--- src/rtl/chunked_ripple_adder_if.sv ---
// Operand/result handshake bundle for the chunked ripple adder.
// master = producer/consumer side, slave = adder side.
interface chunked_ripple_adder_if #(
    parameter int WIDTH = 16
);
    logic             in_valid;
    logic             in_ready;
    logic [WIDTH-1:0] x;
    logic [WIDTH-1:0] y;
    logic             c_i;
    logic             sub;
    logic             out_valid;
    logic             out_ready;
    logic [WIDTH-1:0] s;
    logic             c_o;
    logic             ovf;

    modport master (
        output in_valid, x, y, c_i, sub, out_ready,
        input  in_ready, out_valid, s, c_o, ovf
    );

    modport slave (
        input  in_valid, x, y, c_i, sub, out_ready,
        output in_ready, out_valid, s, c_o, ovf
    );
endinterface

--- src/rtl/chunked_ripple_adder.sv ---
// Multi-cycle ripple adder/subtractor, one CHUNK slice per cycle; result NCH cycles after accept.
// Accepts only in IDLE; holds the result in DONE until out_ready, no same-cycle re-accept.
module chunked_ripple_adder #(
    parameter int WIDTH = 16,
    parameter int CHUNK = 4
) (
    input  logic                 clk,
    input  logic                 rst,
    chunked_ripple_adder_if.slave bus
);
    localparam int NCH = WIDTH / CHUNK;
    localparam int CW  = (NCH > 1) ? $clog2(NCH) : 1;
    localparam logic [CW-1:0] LAST = CW'(NCH - 1);

    typedef enum logic [1:0] {
        IDLE = 2'd0,
        RUN  = 2'd1,
        DONE = 2'd2
    } state_t;

    state_t           r_state;
    state_t           w_state_nxt;
    logic [WIDTH-1:0] r_x;
    logic [WIDTH-1:0] r_y;
    logic [WIDTH-1:0] r_s;
    logic             r_carry;
    logic             r_c_o;
    logic             r_ovf;
    logic [CW-1:0]    r_cnt;

    logic [CHUNK-1:0] w_xs;
    logic [CHUNK-1:0] w_ys;
    logic [CHUNK:0]   w_sum;
    logic             w_c_msb;
    logic             w_last;
    logic             w_in_ready;
    logic             w_out_valid;

    assign w_xs   = r_x[r_cnt*CHUNK +: CHUNK];
    assign w_ys   = r_y[r_cnt*CHUNK +: CHUNK];
    assign w_sum  = {1'b0, w_xs} + {1'b0, w_ys} + {{CHUNK{1'b0}}, r_carry};
    assign w_last = (r_cnt == LAST);

    // Carry into the slice MSB recovered from its sum bit; works for CHUNK=1 too.
    assign w_c_msb = w_sum[CHUNK-1] ^ w_xs[CHUNK-1] ^ w_ys[CHUNK-1];

    always_ff @(posedge clk) begin
        if (rst) begin
            r_state <= IDLE;
        end else begin
            r_state <= w_state_nxt;
        end
    end

    always_comb begin
        w_state_nxt = r_state;
        w_in_ready  = 1'b0;
        w_out_valid = 1'b0;
        case (r_state)
            IDLE: begin
                w_in_ready = 1'b1;
                if (bus.in_valid) begin
                    w_state_nxt = RUN;
                end
            end
            RUN: begin
                if (w_last) begin
                    w_state_nxt = DONE;
                end
            end
            DONE: begin
                w_out_valid = 1'b1;
                if (bus.out_ready) begin
                    w_state_nxt = IDLE;
                end
            end
            default: begin
                w_state_nxt = IDLE;
            end
        endcase
    end

    always_ff @(posedge clk) begin
        if (rst) begin
            r_x     <= '0;
            r_y     <= '0;
            r_s     <= '0;
            r_carry <= 1'b0;
            r_c_o   <= 1'b0;
            r_ovf   <= 1'b0;
            r_cnt   <= '0;
        end else begin
            case (r_state)
                IDLE: begin
                    if (bus.in_valid) begin
                        r_x     <= bus.x;
                        r_y     <= bus.sub ? ~bus.y : bus.y;
                        r_carry <= bus.sub | bus.c_i;
                        r_cnt   <= '0;
                        r_s     <= '0;
                    end
                end
                RUN: begin
                    r_s[r_cnt*CHUNK +: CHUNK] <= w_sum[CHUNK-1:0];
                    r_carry                   <= w_sum[CHUNK];
                    r_cnt                     <= r_cnt + CW'(1);
                    if (w_last) begin
                        r_c_o <= w_sum[CHUNK];
                        r_ovf <= w_c_msb ^ w_sum[CHUNK];
                    end
                end
                default: begin
                end
            endcase
        end
    end

    assign bus.in_ready  = w_in_ready;
    assign bus.out_valid = w_out_valid;
    assign bus.s         = r_s;
    assign bus.c_o       = r_c_o;
    assign bus.ovf       = r_ovf;
endmodule

--- src/flat_wrapper.sv ---
// flat-port wrapper written by rule: the top's interface ports become plain ports
module chunked_ripple_adder_flat 
#(
    parameter int WIDTH = 16,
    parameter int CHUNK = 4
)
  (clk, rst, bus_in_valid, bus_x, bus_y, bus_c_i, bus_sub, bus_out_ready, bus_in_ready, bus_out_valid, bus_s, bus_c_o, bus_ovf);
  chunked_ripple_adder_if #(.WIDTH(WIDTH)) bus_i ();
  input  logic clk;
  input  logic rst;
  input wire logic [$bits(bus_i.in_valid)-1:0] bus_in_valid;
  input wire logic [$bits(bus_i.x)-1:0] bus_x;
  input wire logic [$bits(bus_i.y)-1:0] bus_y;
  input wire logic [$bits(bus_i.c_i)-1:0] bus_c_i;
  input wire logic [$bits(bus_i.sub)-1:0] bus_sub;
  input wire logic [$bits(bus_i.out_ready)-1:0] bus_out_ready;
  output wire logic [$bits(bus_i.in_ready)-1:0] bus_in_ready;
  output wire logic [$bits(bus_i.out_valid)-1:0] bus_out_valid;
  output wire logic [$bits(bus_i.s)-1:0] bus_s;
  output wire logic [$bits(bus_i.c_o)-1:0] bus_c_o;
  output wire logic [$bits(bus_i.ovf)-1:0] bus_ovf;
  assign bus_i.in_valid = bus_in_valid;
  assign bus_i.x = bus_x;
  assign bus_i.y = bus_y;
  assign bus_i.c_i = bus_c_i;
  assign bus_i.sub = bus_sub;
  assign bus_i.out_ready = bus_out_ready;
  assign bus_in_ready = bus_i.in_ready;
  assign bus_out_valid = bus_i.out_valid;
  assign bus_s = bus_i.s;
  assign bus_c_o = bus_i.c_o;
  assign bus_ovf = bus_i.ovf;
  chunked_ripple_adder #(.WIDTH(WIDTH), .CHUNK(CHUNK)) u_core (.clk(clk), .rst(rst), .bus(bus_i));
endmodule
--- config.mk ---
export PLATFORM = ihp-sg13g2
export DESIGN_NAME = chunked_ripple_adder_flat
export DESIGN_NICKNAME = d
export VERILOG_FILES = /design/src/rtl/chunked_ripple_adder_if.sv /design/src/rtl/chunked_ripple_adder.sv /design/src/flat_wrapper.sv
export SDC_FILE = /design/constraint.sdc
export NUM_CORES = 1
export LEC_CHECK = 0
export BUFFER_PORTS_ARGS = -buffer_cell sg13g2_buf_2
export CORE_ASPECT_RATIO = 0.8
export CORE_UTILIZATION = 40
export DETAILED_ROUTE_END_ITERATION = 7
export SYNTH_ARGS = -nofsm -noshare
export SYNTH_HDL_FRONTEND = slang
export SYNTH_SLANG_ARGS = --single-unit
--- constraint.sdc ---
create_clock -name clk -period 1.78 [get_ports clk]
set_clock_uncertainty 0.15 [all_clocks]
set_input_delay 0.267 -clock clk [delete_from_list [all_inputs] [get_ports clk]]
set_output_delay 0.267 -clock clk [all_outputs]
set_load 0.03 [all_outputs]
==> results of run 1 <==
cells in the mapped netlist, types with 5 or more instances:
| master | count | area, sq um |
|---|---|---|
| a21oi_1 | 34 | 308 |
| a22oi_1 | 7 | 75.9 |
| buf_1 | 16 | 116 |
| dfrbpq_1 | 55 | 2690 |
| inv_1 | 5 | 27.2 |
| mux4_1 | 8 | 305 |
| nand2_1 | 44 | 319 |
| nand3_1 | 17 | 154 |
| nor2_1 | 50 | 363 |
| nor3_1 | 20 | 181 |
| o21ai_1 | 6 | 54.4 |
| xnor2_1 | 6 | 87.1 |
| xor2_1 | 16 | 232 |
worst register-to-register path: cells and delay by family, from the launching register on:
| family | cells | stage delay [ps] |
|---|---|---|
| mux | 2 | 350 |
| compound gates | 3 | 310 |
| buf+inv | 1 | 190 |
| simple gates | 1 | 180 |
| flops | 1 | 320 |
layout by cell type, fill, tap and decap left out:
master | synthesis | routed
buf_8 | 3 | 1
o21ai_1 | 6 | 6
a221oi_1 | 2 | 2
mux4_1 | 8 | 8
a21o_1 | 1 | 1
and3_1 | 2 | 2
inv_1 | 5 | 6
and2_1 | 4 | 4
nor2_1 | 50 | 50
a22oi_1 | 7 | 7
or3_1 | 1 | 1
nor2b_1 | 1 | 1
or2_2 | 1 | 1
buf_2 | 1 | 59
nand2_1 | 44 | 44
nor3_1 | 20 | 20
mux2_1 | 1 | 1
dfrbpq_2 | 0 | 1
tiehi | 1 | 55
nand2b_1 | 4 | 4
nand3_1 | 17 | 17
xnor2_1 | 6 | 6
or2_1 | 1 | 1
buf_4 | 0 | 9
buf_1 | 16 | 24
xor2_1 | 16 | 16
nor2_2 | 1 | 1
a21oi_1 | 34 | 34
dfrbpq_1 | 55 | 54
power breakdown:
part | internal [mW] | switching (mW)
clock | 0.188 | 0.256
sequential | 1.74 | 0.0266
combinational | 0.125 | 0.163
per-stage QoR:
| step | worst slack [ps] | util, % | total power [mW] |
|---|---|---|---|
| after global placement | 145 | 48.8 | 2.07 |
| after CTS | 45.2 | 49.9 | 2.52 |
| after floorplan | 336 | - | 1.99 |
| after global routing | 13.3 | 50.1 | 2.60 |
| after detailed placement | 60.2 | 48.8 | 2.07 |
| final | 157 | 50.1 | 2.50 |
cell families after synthesis:
logic type / count (synthesis)
xor gates and xnor gates: 22
other: 1
muxes: 9
buffers and inverters: 26
AOI/OAI and AO/OA: 50
DFF: 55
and+or+nand+nor: 146
flip-flops by register name (all words and copies together), names as in the netlist:
| signal | flops |
|---|---|
| u_core.r_x | 16 |
| u_core.bus.c_o | 1 |
| u_core.bus.s | 16 |
| u_core.r_y | 16 |
| u_core.bus.ovf | 1 |
| u_core.r_state | 2 |
| u_core.r_carry | 1 |
| u_core.r_cnt | 2 |
metal layers:
layer	vias to the layer above	track usage [%]	wire, microns
Metal1	1291	-	-
Metal2	1040	14.2	5120
Metal3	26	10.3	4570
Metal4	0	0	183
Metal5	-	0	0
layout make-up:
cell class	count	area (sq um)
Clock buffer	9	131
Inverter	5	27.2
Tie cell	55	399
Fill cell	753	6270
Sequential cell	55	2700
Timing Repair Buffer	84	733
Clock inverter	1	5.44
Multi-Input combinational cell	227	2290
path summary, 6_finish.rpt:
path	startpoint	endpoint	slack [ps]	depth (start not counted)
worst max-delay path	u_core.r_cnt[1]$_SDFFE_PP0P_	u_core.bus.ovf$_SDFFE_PP0P_	160	7
worst min-delay path	bus_x[6]	u_core.r_x[6]$_SDFFE_PP0P_	50	3
worst max register to register	u_core.r_cnt[1]$_SDFFE_PP0P_	u_core.bus.ovf$_SDFFE_PP0P_	160	7
worst min register to register	u_core.r_x[7]$_SDFFE_PP0P_	u_core.r_x[7]$_SDFFE_PP0P_	150	2
repair_timing:
item / CTS / global route
setup buffers: 0 / 2
hold endpoints to repair: 0 / 0
gates resized for setup: 0 / 1
endpoints found under the setup margin: 0 / 6
==> run_results.csv, run 1 <==
group,metric,value,unit
job,max_cap_viol_count,0,
power_and_ir_drop,powerDensity,398,nW/um^2
status,status,"completed",
worst_setup_path,cp_common_cell,"a21oi_1",
timing,hold-worst-slack,50.5,ps
yosys,synth-simple-area-share,22.2,%
drt,num_vias,2357,
final_layout,finalInstanceArea,6280,sq um
drt,wl_per_cell,22.6,microns
floorplan,die_area,22500,sq um
min_path,min_path_type,"in -> reg",
power_and_ir_drop,ir_drop,3.99,mV
worst_setup_path,endpoint_kind,"register",
drt,drtPass1Iterations,4,
yosys,synth-main-ff-cell,"dfrbpq_1",
worst_setup_path,cp_top_family,"multiplexers",
yosys,yosys-mux-area-fraction,6.14,%
worst_setup_path,path_buf_inv,1,
worst_setup_path,slowest_delay,320,ps
floorplan,ios,58,
global_routing,track_usage,6.05,%
place,place_hpwl,7950,microns
drt,drc,0,
cts,numCtsBuffers,9,
worst_setup_path,worstPathRequired,1740,ps
timing,min_period_over_period,91.2,%
global_routing,grt_overflow,0,
cts,cts_buffer_depth,2,
cts,root_buffer,"buf_4",
global_routing,grt_pass1_vias,2470,
yosys,yosys_warnings,1,
floorplan,start_util,41.9,%
place,placed_cell_area,6130,sq um
final_layout,fin_cells,436,
floorplan,n_tap_cell,0,
worst_setup_path,critPathKind,"reg -> reg",
timing,setup_tns,0,ps
timing,report.final.slew_viol_count,0,
timing,fmax,0.616,GHz
timing,min_period,1620,ps
floorplan,core-area,12500,sq um
yosys,netlist_area,5260,sq um
drt,drt_iter0_drc,99,
cts,cts_sinks,55,
timing,rsz0062_at_grt,"no",
final_layout,synthToLayoutAreaGrowth,19.4,%
power_and_ir_drop,p_leak,411,nW
cts,clkLatencyLatePin,240,ps
worst_setup_path,arrival,1580,ps
drt,ant_nets,0,
final_layout,final_nets,475,
floorplan,dieHeight,138,microns
place,port_buffers,57,
final_layout,diodes,0,
place,place_congestion,0.487,
worst_setup_path,worstPathCellList,"buf_1 -> mux4_1 -> a21oi_1 -> or3_1 -> a21oi_1 -> mux2_1 -> a21oi_1",
worst_setup_path,critical_path.slowest_cell,"dfrbpq_1",
drt,via_per_inst,5.41,
yosys,synth_seq_area_share,51.2,%
cts,cts_tree,"built",
timing,finalHoldViolCount,0,
global_routing,grt_pass1_wl,15300,microns
yosys,syn_area_per_cell,17.0,sq um
floorplan,die_w,163,microns
drt,wirelength,9870,microns
worst_setup_path,cp-start-kind,"register",
yosys,ys_types,28,
place,place.detailed.instances,424,
yosys,synth_comb_area_leader,"simple AND/OR/NAND/NOR gates",
final_layout,layout-drive-gt1-share,16.5,%
cts,clk_pin_slew,50,ps
cts,ctsHoldBuffers,0,
timing,worstMarginPinSlew,292,ps
timing,slew_headroom,88.4,%
yosys,synth_compound_area_share,9.13,%
yosys,netlist_instances,309,
timing,drv_fanout,0,
yosys,synth-xor-area-share,6.07,%
worst_setup_path,critPathMaxFanout,7,
timing,setup_viol,0,
global_routing,antenna_found_initial,0,
floorplan,num_rows,26,
global_routing,grt_max_degree,9,
yosys,ys_ff_latch,55,
cts,cts_max_level,3,
Power figures use the tool's default switching activity.
==> run 2, diff against run 1 <==
--- a/config.mk
+++ b/config.mk
@@ -7,7 +7,7 @@
 export LEC_CHECK = 0
 export BUFFER_PORTS_ARGS = -buffer_cell sg13g2_buf_2
 export CORE_ASPECT_RATIO = 0.8
-export CORE_UTILIZATION = 40
+export CORE_UTILIZATION = 32
 export DETAILED_ROUTE_END_ITERATION = 7
 export SYNTH_ARGS = -nofsm -noshare
 export SYNTH_HDL_FRONTEND = slang
==> run_results.csv, run 2 (synthesized netlist as in run 1, its figures left out) <==
group,metric,value,unit
status,status,"completed",
worst_setup_path,critPathKind,"reg -> reg",
cts,cts_tree,"built",
drt,ant_nets,0,
floorplan,dieHeight,150,microns
final_layout,layout-drive-gt1-share,16.7,%
global_routing,grt_pass1_wl,15600,microns
floorplan,die_w,178,microns
worst_setup_path,slowest_delay,320,ps
worst_setup_path,critPathMaxFanout,6,
worst_setup_path,cp-start-kind,"register",
global_routing,grt_max_degree,9,
timing,min_period_over_period,93.6,%
power_and_ir_drop,seqPwrFrac,65.0,%
cts,cts_buffer_depth,2,
worst_setup_path,cp_common_cell,"a21oi_1",
final_layout,final_common_cell,"buf_2",
final_layout,synthToLayoutAreaGrowth,21.2,%
timing,setup_viol,0,
drt,wirelength,10000,microns
worst_setup_path,worstPathCellList,"buf_1 -> mux4_1 -> a21oi_1 -> or3_1 -> a21oi_1 -> o21ai_1 -> a221oi_1",
timing,worstMarginPinSlew,295,ps
final_layout,final_cell_mix,"59 x buf_2, 55 x tiehi, 54 x dfrbpq_1, 50 x nor2_1, 44 x nand2_1",
drt,drc,0,
drt,via_per_inst,5.34,
place,place_ws,85.9,ps
power_and_ir_drop,report.power.total,2.73,mW
global_routing,grt_overflow,0,
final_layout,final_nets,477,
worst_setup_path,endpoint_kind,"register",
cts,root_buffer,"buf_8",
timing,finalHoldViolCount,0,
min_path,min_path_cells,3,
power_and_ir_drop,ir_drop,3.37,mV
min_path,min_path_type,"in -> reg",
power_and_ir_drop,power_frac_clock,24.5,%
worst_setup_path,reg2reg_depth,7,
place,placed_cell_area,6150,sq um
floorplan,core-area,15700,sq um
place,place_congestion,0.491,
worst_setup_path,critical_path.slowest_cell,"dfrbpq_1",
worst_setup_path,arrival,1550,ps
power_and_ir_drop,p_int,2.24,mW
global_routing,track_usage,5.20,%
final_layout,diodes,0,
cts,clkLatencyLatePin,180,ps
global_routing,antenna_found_initial,0,
drt,route.metal4.wl,35,microns
place,place_hpwl,8210,microns
drt,drt_iter0_drc,101,
drt,wl_per_cell,22.9,microns
cts,cts_max_level,3,
global_routing,grt_pass1_vias,2528,
timing,drv_fanout,0,
timing,fmax,0.600,GHz
timing,report.final.slew_viol_count,0,
drt,wl_metal2,5200,microns
cts,numCtsBuffers,9,
floorplan,n_tap_cell,0,
floorplan,num_rows,29,
drt,num_vias,2337,
floorplan,die_area,26700,sq um
power_and_ir_drop,powerDensity,428,nW/um^2
drt,drtPass1Iterations,4,
drt,metal3_length,4800,microns
cts,clk_pin_slew,30,ps
power_and_ir_drop,p_leak,599,nW
place,port_buffers,57,
power_and_ir_drop,switching_share,17.7,%
cts,cts_sinks,55,
cts,ctsHoldBuffers,0,
worst_setup_path,worstPathRequired,1670,ps
power_and_ir_drop,power_frac_comb,10.5,%
timing,rsz0062_at_grt,"no",
timing,setup_tns,0,ps
power_and_ir_drop,switchingPower,483,uW
timing,slew_headroom,88.2,%
floorplan,ios,58,
floorplan,start_util,33.6,%
final_layout,finalInstanceArea,6380,sq um
job,max_cap_viol_count,0,
timing,fin_ws,113,ps
timing,min_period,1670,ps
[run 2: power groups by stage]
stage | clock network (mW) | logic (mW) | registers (mW)
floorplan | 0 | 0.203 | 1.78
global placement | 0 | 0.280 | 1.79
detailed placement | 0 | 0.287 | 1.79
CTS | 0.682 | 0.288 | 1.77
global route | 0.730 | 0.321 | 1.78
finish | 0.668 | 0.287 | 1.77
[run 2: final cells by class]
cell class	instances	area, sq um
inverter	5	27.2
clock inverter	1	5.44
timing repair buffer	86	746
sequential	55	2700
tie	55	399
fill	1017	9300
multi-input combinational	227	2290
clock buffer	9	212
[run 2: worst paths after layout]
| check | start | endpoint | slack, ps |
|---|---|---|---|
| worst max-delay path | u_core.r_cnt[0]$_SDFFE_PP0P_ | u_core.r_carry$_SDFFE_PP0P_ | 110 |
| worst min-delay path | bus_x[3] | u_core.r_x[3]$_SDFFE_PP0P_ | 110 |
| worst max register to register | u_core.r_cnt[0]$_SDFFE_PP0P_ | u_core.r_carry$_SDFFE_PP0P_ | 110 |
| worst min register to register | u_core.bus.s[6]$_SDFFE_PP0P_ | u_core.bus.s[6]$_SDFFE_PP0P_ | 150 |
[run 2: what timing repair did]
action / CTS / global route
endpoints found under the hold margin: 0 / 0
endpoints found under the setup margin: 0 / 4
setup buffers: 0 / 1
resized for setup: 0 / 1
[run 2: per-stage QoR]
| stage | hold WS [ps] | cells | util, % |
|---|---|---|---|
| 6_report | 112 | 438 | 40.7 |
| 5_1_grt | 98.0 | 438 | 40.7 |
| 4_1_cts | 101 | 437 | 40.6 |
| 3_5_place_dp | 145 | 427 | 39.2 |
| 3_3_place_gp | 141 | 427 | 39.2 |
| 2_1_floorplan | 127 | 363 | - |
[run 2: critical path: cells and delay by family, from the launching register on]
kind / cells / cell delay, ps
DFF: 1 / 320
muxes: 1 / 170
and+or+nand+nor: 1 / 190
AOI/OAI and AO/OA: 4 / 520
buffers and inverters: 1 / 170
[run 2: per-layer routing]
metal | GRT usage (%) | share of wire, % | vias up
Metal2 | 12.2 | 52 | 1025
Metal4 | 0 | 0.35 | 0
Metal5 | 0 | 0 | -
Metal1 | - | - | 1300
Metal3 | 8.92 | 48 | 12
==> run 3, diff against run 2 <==
--- a/config.mk
+++ b/config.mk
@@ -7,6 +7,7 @@
 export LEC_CHECK = 0
 export BUFFER_PORTS_ARGS = -buffer_cell sg13g2_buf_2
 export CORE_ASPECT_RATIO = 0.8
+export CORE_MARGIN = 22
 export CORE_UTILIZATION = 32
 export DETAILED_ROUTE_END_ITERATION = 7
 export SYNTH_ARGS = -nofsm -noshare
==> constraint.sdc (replaced) <==
create_clock -name clk -period 2 [get_ports clk]
set_clock_uncertainty 0.15 [all_clocks]
set_input_delay 0.3 -clock clk [delete_from_list [all_inputs] [get_ports clk]]
set_output_delay 0.3 -clock clk [all_outputs]
set_load 0.03 [all_outputs]
==> run_results.csv, run 3 (synthesized netlist as in run 1, its figures left out) <==
group,metric,value,unit
final_layout,final_nets,476,
cts,cts_resized,0,
final_layout,final_cell_mix,"57 x buf_2, 55 x dfrbpq_1, 55 x tiehi, 50 x nor2_1, 44 x nand2_1",
status,status,"completed",
floorplan,start_util,32.4,%
min_path,min_path_type,"in -> reg",
timing,worstMarginPinSlew,302,ps
drt,via_per_inst,5.46,
global_routing,grt_overflow,0,
drt,drt_iter0_drc,124,
worst_setup_path,cp_top_family,"compound AO/OA/AOI/OAI gates",
worst_setup_path,worstPathCellList,"buf_1 -> mux4_1 -> nor2_2 -> nor2_1 -> a221oi_1 -> nand3_1 -> a21oi_1",
timing,setup_tns,0,ps
timing,min_period,1790,ps
final_layout,diodes,0,
timing,setup_viol,0,
place,placed_cell_area,6130,sq um
drt,num_vias,2386,
cts,cts_tree,"built",
global_routing,grt_max_degree,9,
drt,drc,0,
drt,drtPass1Iterations,4,
place,port_buffers,57,
final_layout,post-route-util,39.1,%
worst_setup_path,critical_path.slowest_cell,"dfrbpq_1",
floorplan,die_w,187,microns
worst_setup_path,endpoint_kind,"register",
timing,fmax,0.558,GHz
timing,slew_headroom,88.0,%
worst_setup_path,reg2reg_depth,7,
worst_setup_path,arrival,1690,ps
job,max_cap_viol_count,0,
cts,root_buffer,"buf_8",
floorplan,die_area,29700,sq um
power_and_ir_drop,ir_drop,13.5,mV
floorplan,n_tap_cell,0,
cts,cts_buffer_depth,2,
final_layout,layout-drive-gt1-share,15.6,%
worst_setup_path,slowest_delay,350,ps
drt,ant_nets,0,
floorplan,num_rows,30,
timing,report.final.slew_viol_count,0,
timing,min_period_over_period,89.5,%
min_path,min_path_cells,3,
cts,clkLatencyLatePin,180,ps
global_routing,grt_pass1_wl,16200,microns
place,place_ws,226,ps
cts,cts_sinks,55,
cts,numCtsBuffers,9,
worst_setup_path,cp-start-kind,"register",
worst_setup_path,crit_cells,7,
timing,finalHoldViolCount,0,
drt,wl_per_cell,23.9,microns
worst_setup_path,worstPathRequired,1900,ps
floorplan,core-area,16200,sq um
drt,wirelength,10500,microns
worst_setup_path,path_buf_inv,1,
global_routing,track_usage,4.76,%
timing,fin_ws,209,ps
timing,drv_fanout,0,
timing,rsz0062_at_grt,"no",
floorplan,dieHeight,159,microns
place,place_hpwl,8690,microns
final_layout,final_common_cell,"buf_2",
worst_setup_path,reg2reg_setup_slack,210,ps
global_routing,antenna_found_initial,0,
power_and_ir_drop,p_leak,636,nW
global_routing,grt_pass1_vias,2566,
place,place_congestion,0.519,
cts,cts_setup_buffers,0,
cts,cts_max_level,3,
final_layout,finalInstanceArea,6350,sq um
final_layout,synthToLayoutAreaGrowth,20.7,%
cts,clk_pin_slew,30,ps
worst_setup_path,critPathKind,"reg -> reg",
worst_setup_path,critPathMaxFanout,8,
cts,ctsHoldBuffers,0,
floorplan,ios,58,
power_and_ir_drop,powerDensity,382,nW/um^2
## run 3: changes by cell type in the layout (fill, tap and decap cells not counted), sizes merged
cell and change:
buf -1
## run 3: where the power goes
group	internal, mW	switching [mW]
combinational	0.108	0.148
sequential	1.55	0.0243
clock	0.333	0.260
## run 3: worst reg2reg max path, delay by kind of cell, from the launching register on
| kind | cells | stage delay (ps) |
|---|---|---|
| AO/OA/AOI/OAI | 2 | 360 |
| flip-flops | 1 | 350 |
| AND/OR/NAND/NOR | 3 | 320 |
| multiplexers | 1 | 300 |
| buffers and inverters | 1 | 180 |
## run 3: final timing paths
kind	from	endpoint
max	u_core.r_cnt[0]$_SDFFE_PP0P_	u_core.bus.s[15]$_SDFFE_PP0P_
min	bus_x[11]	u_core.r_x[11]$_SDFFE_PP0P_
max reg2reg	u_core.r_cnt[0]$_SDFFE_PP0P_	u_core.bus.s[15]$_SDFFE_PP0P_
min reg2reg	u_core.r_x[3]$_SDFFE_PP0P_	u_core.r_x[3]$_SDFFE_PP0P_
## run 3: layout make-up
class                      instances  area, sq um
timing repair buffer              85          720
multi-input combinational        227         2290
fill                            1057         9870
clock inverter                     1         5.44
inverter                           5         27.2
tie                               55          399
clock buffer                       9          212
sequential                        55         2690
## run 3: through the flow
step / total power [mW] / hold slack [ps] / instances
finish: 2.43 / 142 / 437
CTS: 2.45 / 129 / 437
global placement: 1.84 / 138 / 427
floorplan: 1.77 / 127 / 363
global route: 2.51 / 122 / 437
detailed placement: 1.85 / 146 / 427
## run 3: routing by layer
metal,share of wire [%],up-vias,GRT usage (%),routed length (microns)
Metal1,-,1297,-,-
Metal2,50,1057,10.8,5260
Metal3,49,32,8.44,5110
Metal4,0.79,0,0,83
Metal5,0,-,0,0
